File: src/rtl/yarp_pkg.sv
// Shared types for the load/store unit.
//   lsu_size_t  : access size encoding as it arrives from decode (11 is treated as WORD)
//   lsu_state_t : load/store FSM states
package yarp_pkg;

  typedef enum logic [1:0] {
    BYTE = 2'b00,
    HALF = 2'b01,
    WORD = 2'b10
  } lsu_size_t;

  typedef enum logic [1:0] {
    IDLE,
    REQ,
    WAIT,
    DONE
  } lsu_state_t;

endpackage

File: src/rtl/load_store_unit_if.sv
// Data-bus handshake bundle between the load/store unit and the memory side.
//   master : LSU side, drives request/address/enables/write data, receives grant/response
//   slave  : memory side, the mirror image
interface load_store_unit_if;

  logic        bus_req_o;
  logic [31:0] bus_addr_o;
  logic        bus_we_o;
  logic [3:0]  bus_be_o;
  logic [31:0] bus_wdata_o;
  logic        bus_gnt_i;
  logic        bus_rvalid_i;
  logic [31:0] bus_rdata_i;
  logic        bus_err_i;

  modport master (
    output bus_req_o, bus_addr_o, bus_we_o, bus_be_o, bus_wdata_o,
    input  bus_gnt_i, bus_rvalid_i, bus_rdata_i, bus_err_i
  );

  modport slave (
    input  bus_req_o, bus_addr_o, bus_we_o, bus_be_o, bus_wdata_o,
    output bus_gnt_i, bus_rvalid_i, bus_rdata_i, bus_err_i
  );

endinterface

File: src/rtl/lsu_align.sv
// Combinational byte-lane logic for the load/store unit.
//   size/offset/zero_extnd : access size, addr[1:0], load extension mode
//   wr_data -> wr_data_rep : store data replicated across the lanes it may land in
//   byte_en                : byte enables for the addressed lanes
//   rd_data_raw -> rd_data_ext : bus word right-aligned and sign/zero-extended
//   misaligned             : HALF on an odd address or WORD not on a word boundary
module lsu_align
  import yarp_pkg::*;
(
  input  logic [1:0]  size,
  input  logic [1:0]  offset,
  input  logic        zero_extnd,
  input  logic [31:0] wr_data,
  input  logic [31:0] rd_data_raw,
  output logic [3:0]  byte_en,
  output logic [31:0] wr_data_rep,
  output logic [31:0] rd_data_ext,
  output logic        misaligned
);

  lsu_size_t   sz;
  logic [31:0] shifted;

  assign sz      = lsu_size_t'(size);
  assign shifted = rd_data_raw >> {offset, 3'b000};

  // Defaults describe a WORD access, which also covers the unused 11 encoding.
  always_comb begin
    byte_en     = 4'b1111;
    wr_data_rep = wr_data;
    rd_data_ext = shifted;
    misaligned  = (offset != 2'b00);
    case (sz)
      BYTE: begin
        byte_en     = 4'b0001 << offset;
        wr_data_rep = {4{wr_data[7:0]}};
        rd_data_ext = zero_extnd ? {24'h0, shifted[7:0]}
                                 : {{24{shifted[7]}}, shifted[7:0]};
        misaligned  = 1'b0;
      end
      HALF: begin
        byte_en     = 4'b0011 << offset;
        wr_data_rep = {2{wr_data[15:0]}};
        rd_data_ext = zero_extnd ? {16'h0, shifted[15:0]}
                                 : {{16{shifted[15]}}, shifted[15:0]};
        misaligned  = offset[0];
      end
      default: ;
    endcase
  end

endmodule

File: src/rtl/load_store_unit.sv
// Load/store unit: sits between execute and the external data bus.
//   clk, reset_n        : clock, asynchronous active-low reset
//   lsu_* inputs        : request from execute, held stable while lsu_stall_o is high
//   lsu_stall_o         : combinational stall back to the core
//   lsu_done_o etc.     : one-cycle completion pulse with load data and error flags
//   bus (master)        : request/grant/response data bus
module load_store_unit
  import yarp_pkg::*;
#(
  parameter int TIMEOUT_CYCLES = 255
) (
  input  logic        clk,
  input  logic        reset_n,
  input  logic        lsu_req_i,
  input  logic        lsu_wr_i,
  input  logic [31:0] lsu_addr_i,
  input  logic [31:0] lsu_wr_data_i,
  input  logic [1:0]  lsu_size_i,
  input  logic        lsu_zero_extnd_i,
  output logic        lsu_stall_o,
  output logic        lsu_done_o,
  output logic [31:0] lsu_rd_data_o,
  output logic        lsu_misaligned_o,
  output logic        lsu_err_o,
  load_store_unit_if.master bus
);

  localparam int CNT_W = $clog2(TIMEOUT_CYCLES + 1);
  localparam logic [CNT_W-1:0] CNT_MAX = CNT_W'(TIMEOUT_CYCLES);

  lsu_state_t       state;
  logic [CNT_W-1:0] wait_cnt;
  logic [3:0]       byte_en;
  logic [31:0]      wr_data_rep;
  logic [31:0]      rd_data_ext;
  logic             misaligned;

  // Read-side alignment uses the live lsu inputs: the core holds them
  // stable for the whole access because it is stalled.
  lsu_align u_align (
    .size        (lsu_size_i),
    .offset      (lsu_addr_i[1:0]),
    .zero_extnd  (lsu_zero_extnd_i),
    .wr_data     (lsu_wr_data_i),
    .rd_data_raw (bus.bus_rdata_i),
    .byte_en     (byte_en),
    .wr_data_rep (wr_data_rep),
    .rd_data_ext (rd_data_ext),
    .misaligned  (misaligned)
  );

  // Released in the DONE cycle so the core advances at the end of it.
  assign lsu_stall_o = lsu_req_i & (state != DONE);

  always_ff @(posedge clk or negedge reset_n) begin
    if (!reset_n) begin
      state            <= IDLE;
      wait_cnt         <= '0;
      bus.bus_req_o    <= 1'b0;
      bus.bus_addr_o   <= '0;
      bus.bus_we_o     <= 1'b0;
      bus.bus_be_o     <= '0;
      bus.bus_wdata_o  <= '0;
      lsu_done_o       <= 1'b0;
      lsu_rd_data_o    <= '0;
      lsu_misaligned_o <= 1'b0;
      lsu_err_o        <= 1'b0;
    end else begin
      lsu_done_o <= 1'b0;
      case (state)
        IDLE: begin
          if (lsu_req_i) begin
            if (misaligned) begin
              state            <= DONE;
              lsu_done_o       <= 1'b1;
              lsu_misaligned_o <= 1'b1;
              lsu_err_o        <= 1'b0;
              lsu_rd_data_o    <= '0;
            end else begin
              state           <= REQ;
              bus.bus_req_o   <= 1'b1;
              bus.bus_addr_o  <= {lsu_addr_i[31:2], 2'b00};
              bus.bus_we_o    <= lsu_wr_i;
              bus.bus_be_o    <= byte_en;
              bus.bus_wdata_o <= wr_data_rep;
            end
          end
        end
        // A response arriving before the grant is not ours and is ignored.
        REQ: begin
          if (bus.bus_gnt_i) begin
            state         <= WAIT;
            bus.bus_req_o <= 1'b0;
            wait_cnt      <= '0;
          end
        end
        WAIT: begin
          if (bus.bus_rvalid_i) begin
            state            <= DONE;
            lsu_done_o       <= 1'b1;
            lsu_misaligned_o <= 1'b0;
            lsu_err_o        <= bus.bus_err_i;
            lsu_rd_data_o    <= bus.bus_we_o ? 32'h0 : rd_data_ext;
          end else if (wait_cnt == CNT_MAX) begin
            state            <= DONE;
            lsu_done_o       <= 1'b1;
            lsu_misaligned_o <= 1'b0;
            lsu_err_o        <= 1'b1;
            lsu_rd_data_o    <= '0;
          end else begin
            wait_cnt <= wait_cnt + CNT_W'(1);
          end
        end
        DONE: state <= IDLE;
        default: state <= IDLE;
      endcase
    end
  end

endmodule

File: src/flat_wrapper.sv
// flat-port wrapper written by rule: the top's interface ports become plain ports
module load_store_unit_flat import yarp_pkg::*;
#(
  parameter int TIMEOUT_CYCLES = 255
)
  (clk, reset_n, lsu_req_i, lsu_wr_i, lsu_addr_i, lsu_wr_data_i, lsu_size_i, lsu_zero_extnd_i, lsu_stall_o, lsu_done_o, lsu_rd_data_o, lsu_misaligned_o, lsu_err_o, bus_bus_req_o, bus_bus_addr_o, bus_bus_we_o, bus_bus_be_o, bus_bus_wdata_o, bus_bus_gnt_i, bus_bus_rvalid_i, bus_bus_rdata_i, bus_bus_err_i);
  load_store_unit_if bus_i ();
  input  logic clk;
  input  logic reset_n;
  input  logic lsu_req_i;
  input  logic lsu_wr_i;
  input  logic [31:0] lsu_addr_i;
  input  logic [31:0] lsu_wr_data_i;
  input  logic [1:0] lsu_size_i;
  input  logic lsu_zero_extnd_i;
  output logic lsu_stall_o;
  output logic lsu_done_o;
  output logic [31:0] lsu_rd_data_o;
  output logic lsu_misaligned_o;
  output logic lsu_err_o;
  output wire logic [$bits(bus_i.bus_req_o)-1:0] bus_bus_req_o;
  output wire logic [$bits(bus_i.bus_addr_o)-1:0] bus_bus_addr_o;
  output wire logic [$bits(bus_i.bus_we_o)-1:0] bus_bus_we_o;
  output wire logic [$bits(bus_i.bus_be_o)-1:0] bus_bus_be_o;
  output wire logic [$bits(bus_i.bus_wdata_o)-1:0] bus_bus_wdata_o;
  input wire logic [$bits(bus_i.bus_gnt_i)-1:0] bus_bus_gnt_i;
  input wire logic [$bits(bus_i.bus_rvalid_i)-1:0] bus_bus_rvalid_i;
  input wire logic [$bits(bus_i.bus_rdata_i)-1:0] bus_bus_rdata_i;
  input wire logic [$bits(bus_i.bus_err_i)-1:0] bus_bus_err_i;
  assign bus_bus_req_o = bus_i.bus_req_o;
  assign bus_bus_addr_o = bus_i.bus_addr_o;
  assign bus_bus_we_o = bus_i.bus_we_o;
  assign bus_bus_be_o = bus_i.bus_be_o;
  assign bus_bus_wdata_o = bus_i.bus_wdata_o;
  assign bus_i.bus_gnt_i = bus_bus_gnt_i;
  assign bus_i.bus_rvalid_i = bus_bus_rvalid_i;
  assign bus_i.bus_rdata_i = bus_bus_rdata_i;
  assign bus_i.bus_err_i = bus_bus_err_i;
  load_store_unit #(.TIMEOUT_CYCLES(TIMEOUT_CYCLES)) u_core (.clk(clk), .reset_n(reset_n), .lsu_req_i(lsu_req_i), .lsu_wr_i(lsu_wr_i), .lsu_addr_i(lsu_addr_i), .lsu_wr_data_i(lsu_wr_data_i), .lsu_size_i(lsu_size_i), .lsu_zero_extnd_i(lsu_zero_extnd_i), .lsu_stall_o(lsu_stall_o), .lsu_done_o(lsu_done_o), .lsu_rd_data_o(lsu_rd_data_o), .lsu_misaligned_o(lsu_misaligned_o), .lsu_err_o(lsu_err_o), .bus(bus_i));
endmodule
File: config.mk
export PLATFORM = asap7
export DESIGN_NAME = load_store_unit_flat
export DESIGN_NICKNAME = d
export VERILOG_FILES = /design/src/rtl/yarp_pkg.sv /design/src/rtl/load_store_unit_if.sv /design/src/rtl/lsu_align.sv /design/src/rtl/load_store_unit.sv /design/src/flat_wrapper.sv
export SDC_FILE = /design/constraint.sdc
export NUM_CORES = 1
export LEC_CHECK = 0
export BUFFER_PORTS_ARGS = -buffer_cell BUFx2_ASAP7_75t_R
export CAP_MARGIN = 20
export CORE_MARGIN = 2.5
export CORE_UTILIZATION = 31
export CORNER = TC
export DETAILED_ROUTE_END_ITERATION = 16
export SYNTH_ARGS = -nofsm -noshare
export SYNTH_HDL_FRONTEND = slang
export SYNTH_HIERARCHICAL = 1
export SYNTH_MINIMUM_KEEP_SIZE = 0
export SYNTH_SLANG_ARGS = --single-unit
File: constraint.sdc
# times in ps, capacitances in fF
create_clock -name clk -period 370 [get_ports clk]
set_clock_uncertainty 10 [all_clocks]
set_input_delay 92.5 -clock clk [delete_from_list [all_inputs] [get_ports clk]]
set_output_delay 92.5 -clock clk [all_outputs]
set_load 5 [all_outputs]
==> results.py, run 1 <==
metrics = {
    "layout": {
        "layout.cells.non_filler": 1138,
        "layout-drive-gt1-share_pct": 37.25,
        "antenna_cells": 0,
        "final_net_count": 1105,
        "fin_util_pct": 40.69,
        "syn2layout_area_growth_pct": 28.83,
        "final_cell_area_sq_um": 119.2,
    },
    "route": {
        "via_count": 7278,
        "avgRoutedWirePerCell_um": 2.498,
        "drc": 0,
        "first_pass_iters": 4,
        "routed_wl_um": 2843,
        "drt_iter0_markers": 187,
        "via_per_inst": 6.395,
        "ant_nets": 0,
    },
    "pwr": {
        "vdd_ir_drop_max_uv": 4836,
        "p_per_area_nw_per_um2": 17420,
        "p_leak_nw": 82.13,
        "power_mw": 2.076,
    },
    "placement": {
        "post-place-ws_ps": 2.767,
        "place_congestion": 0.5519,
        "io_buffers": 209,
        "dp_cells": 1106,
        "place_area_sq_um": 114.1,
        "dp_hpwl_um": 2185,
    },
    "synth": {
        "syn-cell-area_sq_um": 92.54,
        "yosys_warnings": 34,
        "synthArstFlopShare_pct": 100.0,
        "yosysUniqueCellTypes": 36,
        "seq_area_frac_synth_pct": 46.29,
        "syn_area_per_cell_sq_um": 0.1333,
        "syn_inst": 694,
        "synth_flop_cell": "DFFASRHQNx1",
        "ys_ff_latch": 113,
    },
    "setup_path": {
        "cp-end-kind": "output pin",
        "r2r_cells": 6,
        "required_ps": 268,
        "path_max_fanout": 8,
        "setup.worst_path.class": "reg -> out",
        "arrival_ps": 248,
        "crit_path_start_kind": "flip-flop",
    },
    "sta": {
        "rsz0062_at_grt": "no",
        "whs_ps": 12.67,
        "finalCritPeriodShare_pct": 94.66,
        "finalHoldViolCount": 0,
        "layout_min_cycle_time_ps": 350.2,
        "fmax_mhz": 2855,
        "setup_slack_ps": 19.75,
        "worst_pin_slew_ps": 247.9,
        "drv_slew": 0,
        "final.setup.tns_ps": 0,
        "setup_viol": 0,
        "slew_headroom_pct": 22.53,
    },
    "floorplanning": {
        "dieWidth_um": 22.28,
        "num_rows": 63,
        "pin_count": 212,
        "start_util_pct": 31.58,
        "die_area_sq_um": 496.3,
        "core_region_area_sq_um": 293.0,
        "die_h_um": 22.28,
    },
    "clock_network": {
        "cts_buffers": 17,
        "clock_sinks": 113,
        "cts_setup_buffers": 0,
        "root_buffer": "BUFx4",
        "cts_resized": 0,
        "hold_buffers": 0,
        "htreeDepth": 4,
        "insertion_delay_ps": 83,
        "clk_pin_slew_ps": 15,
        "cts_buffer_depth": 2,
        "tritoncts": "done",
    },
    "outcome": {
        "status": "finished, final reports clean",
    },
    "global_route": {
        "grt_util_all_layers_pct": 6.773,
        "grt_start_max_net_pins": 114,
        "grt_pass1_vias": 6707,
        "grt_first_pass_wirelength_um": 4150,
        "grt_overflow": 0,
    },
    "run": {
        "max-cap-violations": 0,
    },
    "worst_hold_path": {
        "hold_class": "in -> async",
    },
}
==> critical path, cell delays in order, from the launching register on <==
cell         delay, ps
DFFASRHQNx1         74
BUFx3               35
OA21x2              26
BUFx2               27
==> placed cells by master (no fill, tap or decap), types with 2 or more instances in the layout <==
master       instances
BUFx8                3
INVx3                6
AND3x1              12
BUFx2              211
BUFx3               12
AOI22x1              2
OA21x2               7
OAI21x1              3
AO22x1               3
NAND2x1              3
AO22x2              29
AO21x1             152
AO221x1             17
OA211x2              3
INVx2                2
BUFx6f               6
DFFASRHQNx1        113
TIELOx1              2
AND4x1               2
INVx1              116
NOR2x1              70
TIEHIx1            113
OR3x1                8
OR2x2                6
NOR3x1               2
AO32x1               2
AOI211x1             3
BUFx10              19
AOI221x1             2
AND2x2              67
AOI21x1              6
==> metal layers <==
metal	GRT usage (%)	wire [um]	part of all wire (%)	vias up
M5	2.610	149	5.2	0
M6	0	0	0	0
M3	11.87	1198	42	448
M1	-	-	-	2761
M7	0	0	0	-
M4	4.926	396	14	96
M2	14.12	1098	39	3973
==> synthesized netlist by cell type (2+ instances only) <==
master	n	area (sq um)
NAND2x1	3	0.2624
AOI211x1	3	0.5249
AO22x1	3	0.3937
OR2x2	6	0.5249
BUFx6f	3	0.4374
AO221x1	17	2.479
OR3x1	8	0.6998
AOI21x1	6	0.6998
INVx2	2	0.1166
AND4x1	2	0.2041
NOR2x1	70	6.124
DFFASRHQNx1	113	42.84
BUFx3	11	0.9623
BUFx2	40	2.916
AND2x2	67	5.861
AOI22x1	2	0.2916
OAI21x1	3	0.3499
OA211x2	3	0.3499
INVx1	116	5.074
AND3x1	12	1.050
AOI221x1	2	0.4082
AO32x1	2	0.2333
OA21x2	7	0.7144
NOR3x1	2	0.3208
AO22x2	29	4.228
AO21x1	152	13.30
==> layout make-up <==
type / count / area, sq um
well taps: 126 / 3.674
fillers: 1571 / 173.8
clock buffers: 25 / 4.520
clock inverters: 7 / 0.5686
inverters: 119 / 5.263
multi-input cells: 406 / 40.04
tie cells: 115 / 5.030
repair buffers: 227 / 17.29
flip-flops and latches: 113 / 42.84
==> path summary, 6_finish.rpt <==
| check | slack [ps] | end | from |
|---|---|---|---|
| max in group asynchronous | 248 | u_core/wait_cnt[5] | reset_n |
| hold / removal | 13 | u_core/bus.bus_wdata_o[4] | reset_n |
| setup / recovery | 20 | lsu_stall_o | u_core/state[0] |
| hold reg to reg | 57 | u_core/wait_cnt[3] | u_core/wait_cnt[3] |
| setup reg to reg | 74 | u_core/bus.bus_addr_o[4] | u_core/state[0] |
| min in group clk | 20 | u_core/bus.bus_addr_o[25] | lsu_addr_i[25] |
==> state kept, by name, summed over array words and instances (netlist names) <==
name and flops:
u_core/lsu_misaligned_o 1, u_core/lsu_err_o 1, u_core/state 2, u_core/bus.bus_req_o 1, u_core/bus.bus_we_o 1, u_core/wait_cnt 8
u_core/bus.bus_addr_o 30, u_core/lsu_rd_data_o 32, u_core/lsu_done_o 1, u_core/bus.bus_be_o 4, u_core/bus.bus_wdata_o 32
==> power by group <==
| group | switching (mW) | leakage [nW] | internal, mW |
|---|---|---|---|
| sequential | 0.104 | 18.5 | 0.560 |
| combinational | 0.599 | 56.5 | 0.400 |
| clock | 0.160 | 7.20 | 0.254 |
==> logic make-up after synthesis <==
logic type | Yosys count | synth area share (%)
DFF | 113 | 46.29
and+or+nand+nor | 176 | 17.11
other | 2 | 0.09453
buffers and inverters | 173 | 10.35
AOI/OAI and AO/OA | 230 | 26.15
Power figures use the tool's default switching activity.
==> run 2: changes to the inputs <==
--- a/config.mk
+++ b/config.mk
@@ -8,9 +8,10 @@
 export BUFFER_PORTS_ARGS = -buffer_cell BUFx2_ASAP7_75t_R
 export CAP_MARGIN = 20
 export CORE_MARGIN = 2.5
-export CORE_UTILIZATION = 31
+export CORE_UTILIZATION = 54
 export CORNER = TC
 export DETAILED_ROUTE_END_ITERATION = 16
+export PLACE_DENSITY = 0.83
 export SYNTH_ARGS = -nofsm -noshare
 export SYNTH_HDL_FRONTEND = slang
 export SYNTH_HIERARCHICAL = 1
==> constraint.sdc (replaced) <==
# times in ps, capacitances in fF
create_clock -name clk -period 400 [get_ports clk]
set_clock_uncertainty 10 [all_clocks]
set_input_delay 100 -clock clk [delete_from_list [all_inputs] [get_ports clk]]
set_output_delay 100 -clock clk [all_outputs]
set_load 5 [all_outputs]
==> run 2 against run 1 <==
Against the previous run:
- sequential share of layout area grew 0.26 points
- first-iteration DRC count shrank 3.7%
- sequential power shrank 6.0%
- routed wire length shrank 12%
- die area shrank 34%
- total power shrank 8.2%
- cell count shrank 2.6%
- cell area shrank 0.71%
- combinational power shrank 8.8%
- flip-flop and latch count is the same
==> results.py, run 2 (synthesis gave the netlist of run 1 again) <==
metrics = {
    "sta": {
        "final.setup.tns_ps": 0,
        "setup_viol": 0,
        "drv_slew": 0,
        "slew_headroom_pct": 55.71,
        "worst_pin_slew_ps": 141.7,
        "layout_min_cycle_time_ps": 358.0,
        "rsz0062_at_grt": "no",
        "fmax_mhz": 2793,
        "finalCritPeriodShare_pct": 89.51,
        "finalHoldViolCount": 0,
    },
    "setup_path": {
        "crit_path_start_kind": "flip-flop",
        "setup.worst_path.class": "reg -> out",
        "path_max_fanout": 12,
        "path_cells": "OA21x2, BUFx2",
        "required_ps": 290,
        "critical_path.max_stage_delay_ps": 95,
        "arrival_ps": 248,
        "crit_path_top_delay_cell": "DFFASRHQNx1",
        "cp-end-kind": "output pin",
    },
    "global_route": {
        "grt_start_max_net_pins": 58,
        "grt_util_all_layers_pct": 9.076,
        "grt_first_pass_wirelength_um": 3717,
        "grt_pass1_vias": 6640,
        "grt_overflow": 0,
    },
    "run": {
        "max-cap-violations": 0,
    },
    "floorplanning": {
        "num_rows": 47,
        "pin_count": 212,
        "dieWidth_um": 18.09,
        "core_region_area_sq_um": 165.1,
        "die_h_um": 18.09,
        "die_area_sq_um": 327.2,
        "start_util_pct": 56.03,
    },
    "route": {
        "wl_m3_um": 1079,
        "routed_wl_um": 2510,
        "avgRoutedWirePerCell_um": 2.265,
        "first_pass_iters": 4,
        "dr_wl_m4_um": 434,
        "drt-m2-wl_um": 823,
        "via_count": 7381,
        "via_per_inst": 6.662,
        "ant_nets": 0,
        "drt_iter0_markers": 180,
        "drc": 0,
    },
    "pwr": {
        "vdd_ir_drop_max_uv": 4945,
        "p_per_area_nw_per_um2": 16110,
        "p_leak_nw": 82.42,
    },
    "layout": {
        "final_net_count": 1107,
        "final_common_cell": "BUFx2",
        "antenna_cells": 0,
        "top_regs": "u_core/bus.bus_wdata_o (32), u_core/lsu_rd_data_o (32), u_core/bus.bus_addr_o (30)",
        "layout.cells.non_filler": 1108,
        "layout-drive-gt1-share_pct": 37.38,
        "final_cell_mix": "BUFx2 (211), AO21x1 (152), INVx1 (116)",
        "syn2layout_area_growth_pct": 27.92,
    },
    "outcome": {
        "status": "finished, final reports clean",
    },
    "clock_network": {
        "htreeDepth": 4,
        "cts_buffer_depth": 2,
        "clk_pin_slew_ps": 15,
        "cts_buffers": 17,
        "tritoncts": "done",
        "cts_resized": 0,
        "insertion_delay_ps": 83,
        "clock_sinks": 113,
        "root_buffer": "BUFx4",
    },
    "worst_hold_path": {
        "hold_class": "in -> async",
    },
    "placement": {
        "dp_hpwl_um": 2001,
        "place_congestion": 0.5768,
        "dp_cells": 1075,
        "io_buffers": 209,
    },
}
==> run 2: cell types whose count changed in the layout (fill, tap and decap cells not counted), sizes merged <==
| cell | previous run | this run |
|---|---|---|
| INV | 126 | 129 |
| BUF | 252 | 251 |
==> run 2: timing repair <==
item / 4_1_cts / 5_1_grt
hold buffers: 1 / 0
setup buffers: 0 / 0
hold endpoints to repair: 4 / 0
==> run 2: per-stage QoR <==
stage	power (mW)	util (%)	instance area (sq um)	worst slack (ps)	hold slack, ps
finish	1.907	71.68	118.4	41.96	12.94
global route	1.971	71.68	118.4	33.29	9.112
CTS	1.918	71.68	118.4	40.80	11.90
detailed placement	1.546	68.60	113.3	33.56	56.20
global placement	1.535	68.60	113.3	37.52	55.07
floorplan	1.300	-	97.53	1.350	53.36
==> run 2: layout make-up <==
type                       count  area (sq um)
multi-input combinational    406         40.04
sequential                   113         42.84
timing repair buffer         229         17.45
inverter                     119         5.263
fill                         891         46.77
clock inverter                10        0.9185
tap                           94         2.741
tie                          115         5.030
clock buffer                  22         4.097
==> run 2: metal layers <==
layer  up-vias  GRT usage, %  part of all wire, %
M3         629         16.22                   43
M7           -             0                    0
M2        3865         18.42                   33
M5           0         4.203                  6.9
M6           0             0                    0
M1        2765             -                    -
M4         122         6.258                   17
==> run 2: final timing paths <==
path	start	to	slack, ps	depth (start not counted)
setup / recovery	u_core/state[0]	lsu_stall_o	42	2
hold / removal	reset_n	u_core/lsu_rd_data_o[26]	13	2
setup reg to reg	u_core/wait_cnt[5]	u_core/lsu_rd_data_o[19]	91	5
hold reg to reg	u_core/wait_cnt[2]	u_core/wait_cnt[2]	55	1
max in group asynchronous	reset_n	u_core/bus.bus_addr_o[8]	278	3
min in group clk	lsu_addr_i[21]	u_core/bus.bus_addr_o[21]	27	2
==> run 2: worst max-delay path, delay by kind of cell, from the launching register on <==
family / cells / cell delay, ps
flops: 1 / 95
compound gates: 1 / 41
buf+inv: 1 / 28
==> run 2: power by group <==
| part | switching [mW] | leakage, nW | internal, mW | total [mW] |
|---|---|---|---|---|
| sequential | 0.106 | 18.5 | 0.518 | 0.624 |
| clock | 0.152 | 7.12 | 0.221 | 0.373 |
| combinational | 0.542 | 56.8 | 0.368 | 0.910 |
==> run 3: changes to the inputs <==
--- a/config.mk
+++ b/config.mk
@@ -7,11 +7,12 @@
 export LEC_CHECK = 0
 export BUFFER_PORTS_ARGS = -buffer_cell BUFx2_ASAP7_75t_R
 export CAP_MARGIN = 20
-export CORE_MARGIN = 2.5
-export CORE_UTILIZATION = 54
+export CELL_PAD_IN_SITES_DETAIL_PLACEMENT = 0
+export CELL_PAD_IN_SITES_GLOBAL_PLACEMENT = 2
+export CORE_UTILIZATION = 34
 export CORNER = TC
 export DETAILED_ROUTE_END_ITERATION = 16
-export PLACE_DENSITY = 0.83
+export PLACE_DENSITY_LB_ADDON = 0.1
 export SYNTH_ARGS = -nofsm -noshare
 export SYNTH_HDL_FRONTEND = slang
 export SYNTH_HIERARCHICAL = 1
==> constraint.sdc (replaced) <==
# times in ps, capacitances in fF
create_clock -name clk -period 400 [get_ports clk]
set_clock_uncertainty 10 [all_clocks]
set_input_delay 60 -clock clk [delete_from_list [all_inputs] [get_ports clk]]
set_output_delay 60 -clock clk [all_outputs]
set_load 5 [all_outputs]
==> run 3 against run 2 <==
Against the previous run:
- total power increased by 0.13%
- cell area increased by 3.1%
- critical endpoint is now u_core/bus.bus_wdata_o[2]
- maximum frequency increased by 8.3%
- sequential share of layout area decreased by 1.1 points
- sequential power decreased by 2%
- first-iteration DRC count increased by 26%
- hold slack got worse by 8.8 ps
- largest power group unchanged
==> results.py, run 3 (synthesis gave the netlist of run 1 again) <==
metrics = {
    "outcome": {
        "status": "finished, final reports clean",
    },
    "route": {
        "avgRoutedWirePerCell_um": 2.072,
        "drt_iter0_markers": 226,
        "via_per_inst": 6.253,
        "drt-m2-wl_um": 989,
        "routed_wl_um": 2433,
        "drc": 0,
        "dr_wl_m4_um": 196,
        "ant_nets": 0,
        "via_count": 7341,
        "first_pass_iters": 4,
        "wl_m3_um": 1141,
    },
    "global_route": {
        "grt_overflow": 0,
        "grt_pass1_vias": 6734,
        "grt_first_pass_wirelength_um": 3671,
        "grt_util_all_layers_pct": 8.506,
        "grt_start_max_net_pins": 136,
    },
    "sta": {
        "whs_ps": 4.175,
        "drv_slew": 0,
        "finalCritPeriodShare_pct": 82.68,
        "final.setup.tns_ps": 0,
        "rsz0062_at_grt": "no",
        "finalHoldViolCount": 0,
        "fmax_mhz": 3024,
        "worst_pin_slew_ps": 215.6,
        "setup_viol": 0,
        "layout_min_cycle_time_ps": 330.7,
        "slew_headroom_pct": 32.62,
    },
    "floorplanning": {
        "core_region_area_sq_um": 266.8,
        "num_rows": 60,
        "dieWidth_um": 18.50,
        "start_util_pct": 34.68,
        "die_area_sq_um": 342.1,
        "pin_count": 212,
        "die_h_um": 18.50,
    },
    "layout": {
        "final_cell_area_sq_um": 122.1,
        "n_fill_cell": 1524,
        "final_cell_mix": "BUFx2 (257), AO21x1 (152), INVx1 (116)",
        "layout.cells.non_filler": 1174,
        "antenna_cells": 0,
        "layout-drive-gt1-share_pct": 39.75,
        "syn2layout_area_growth_pct": 31.94,
        "final_common_cell": "BUFx2",
        "final_net_count": 1147,
        "top_regs": "u_core/bus.bus_wdata_o (32), u_core/lsu_rd_data_o (32), u_core/bus.bus_addr_o (30)",
    },
    "pwr": {
        "p_int_mw": 1.113,
        "p_per_area_nw_per_um2": 15640,
        "swShare_pct": 41.70,
        "clockPowerShare_pct": 20.1,
        "p_leak_nw": 84.77,
        "power_mw": 1.909,
        "p_switching_uw": 796.3,
        "seq_power_share_pct": 32.2,
        "combinationalPowerShare_pct": 47.8,
        "vdd_ir_drop_max_uv": 6772,
    },
    "setup_path": {
        "path_max_fanout": 135,
        "required_ps": 465,
        "crit_path_start_kind": "flip-flop",
        "arrival_ps": 396,
        "setup.worst_path.class": "reg -> reg",
        "cp-end-kind": "flip-flop",
    },
    "placement": {
        "dp_cells": 1093,
        "io_buffers": 209,
        "place_area_sq_um": 113.5,
        "dp_hpwl_um": 1765,
        "place_congestion": 0.5365,
    },
    "clock_network": {
        "tritoncts": "done",
        "clock_sinks": 113,
        "cts_setup_buffers": 0,
        "cts_resized": 0,
        "hold_buffers": 42,
        "cts_buffers": 17,
        "insertion_delay_ps": 83,
        "clk_pin_slew_ps": 16,
        "root_buffer": "BUFx4",
        "htreeDepth": 4,
        "cts_buffer_depth": 2,
    },
    "run": {
        "max-cap-violations": 0,
    },
    "worst_hold_path": {
        "hold_class": "in -> reg",
    },
}
## run 3: cell types whose count changed in the layout (fill, tap and decap cells not counted), sizes merged
cell / before / now
INV: 129 / 130
BUF: 251 / 290
## run 3: per-layer routing
metal | up-vias | part of all wire [%] | GRT usage (%)
M1 | 2845 | - | -
M2 | 3966 | 41 | 20.28
M3 | 411 | 47 | 16.03
M4 | 119 | 8.1 | 2.852
M5 | 0 | 4.4 | 2.733
M6 | 0 | 0 | 0
M7 | - | 0 | 0
## run 3: per-stage QoR
stage          util (%)  worst slack (ps)
3_3_place_gp      42.52             66.34
3_5_place_dp      42.52             61.69
2_1_floorplan         -             32.26
5_1_grt           45.76             71.74
4_1_cts           45.57             78.84
6_report          45.76             69.28
## run 3: worst paths after layout
path                               startpoint                   endpoint  slack [ps]  cells past startpoint
max reg2reg                   u_core/state[0]  u_core/bus.bus_wdata_o[2]          69                      4
max                           u_core/state[0]  u_core/bus.bus_wdata_o[2]          69                      4
min in group asynchronous             reset_n  u_core/bus.bus_wdata_o[4]          13                      3
min                             lsu_addr_i[3]   u_core/bus.bus_addr_o[3]           4                      3
max in group asynchronous             reset_n  u_core/bus.bus_addr_o[30]         260                      4
min reg2reg                u_core/wait_cnt[2]         u_core/wait_cnt[2]          56                      1
## run 3: worst max-delay path, stage by stage (launching register included)
cell,delay (ps)
DFFASRHQNx1,95
AND4x1,53
BUFx24,38
NOR2x1,30
AO21x1,28
## run 3: power groups by stage
| stage | Sequential, mW | Combinational [mW] | Clock (mW) |
|---|---|---|---|
| CTS | 0.615 | 0.919 | 0.387 |
| detailed placement | 0.622 | 0.909 | 0 |
| global route | 0.624 | 0.953 | 0.399 |
| global placement | 0.621 | 0.910 | 0 |
| floorplan | 0.608 | 0.692 | 0 |
| finish | 0.614 | 0.912 | 0.383 |
## run 3: area by class of cell
type / count / area (sq um) / share of cell area, %
clock buffers: 21 / 4.126 / 3.380
clock inverters: 11 / 0.9331 / 0.7643
tie cells: 115 / 5.030 / 4.120
repair buffers: 269 / 20.37 / 16.68
inverters: 119 / 5.263 / 4.311
flip-flops and latches: 113 / 42.84 / 35.08
multi-input cells: 406 / 40.04 / 32.79
well taps: 120 / 3.499 / 2.866
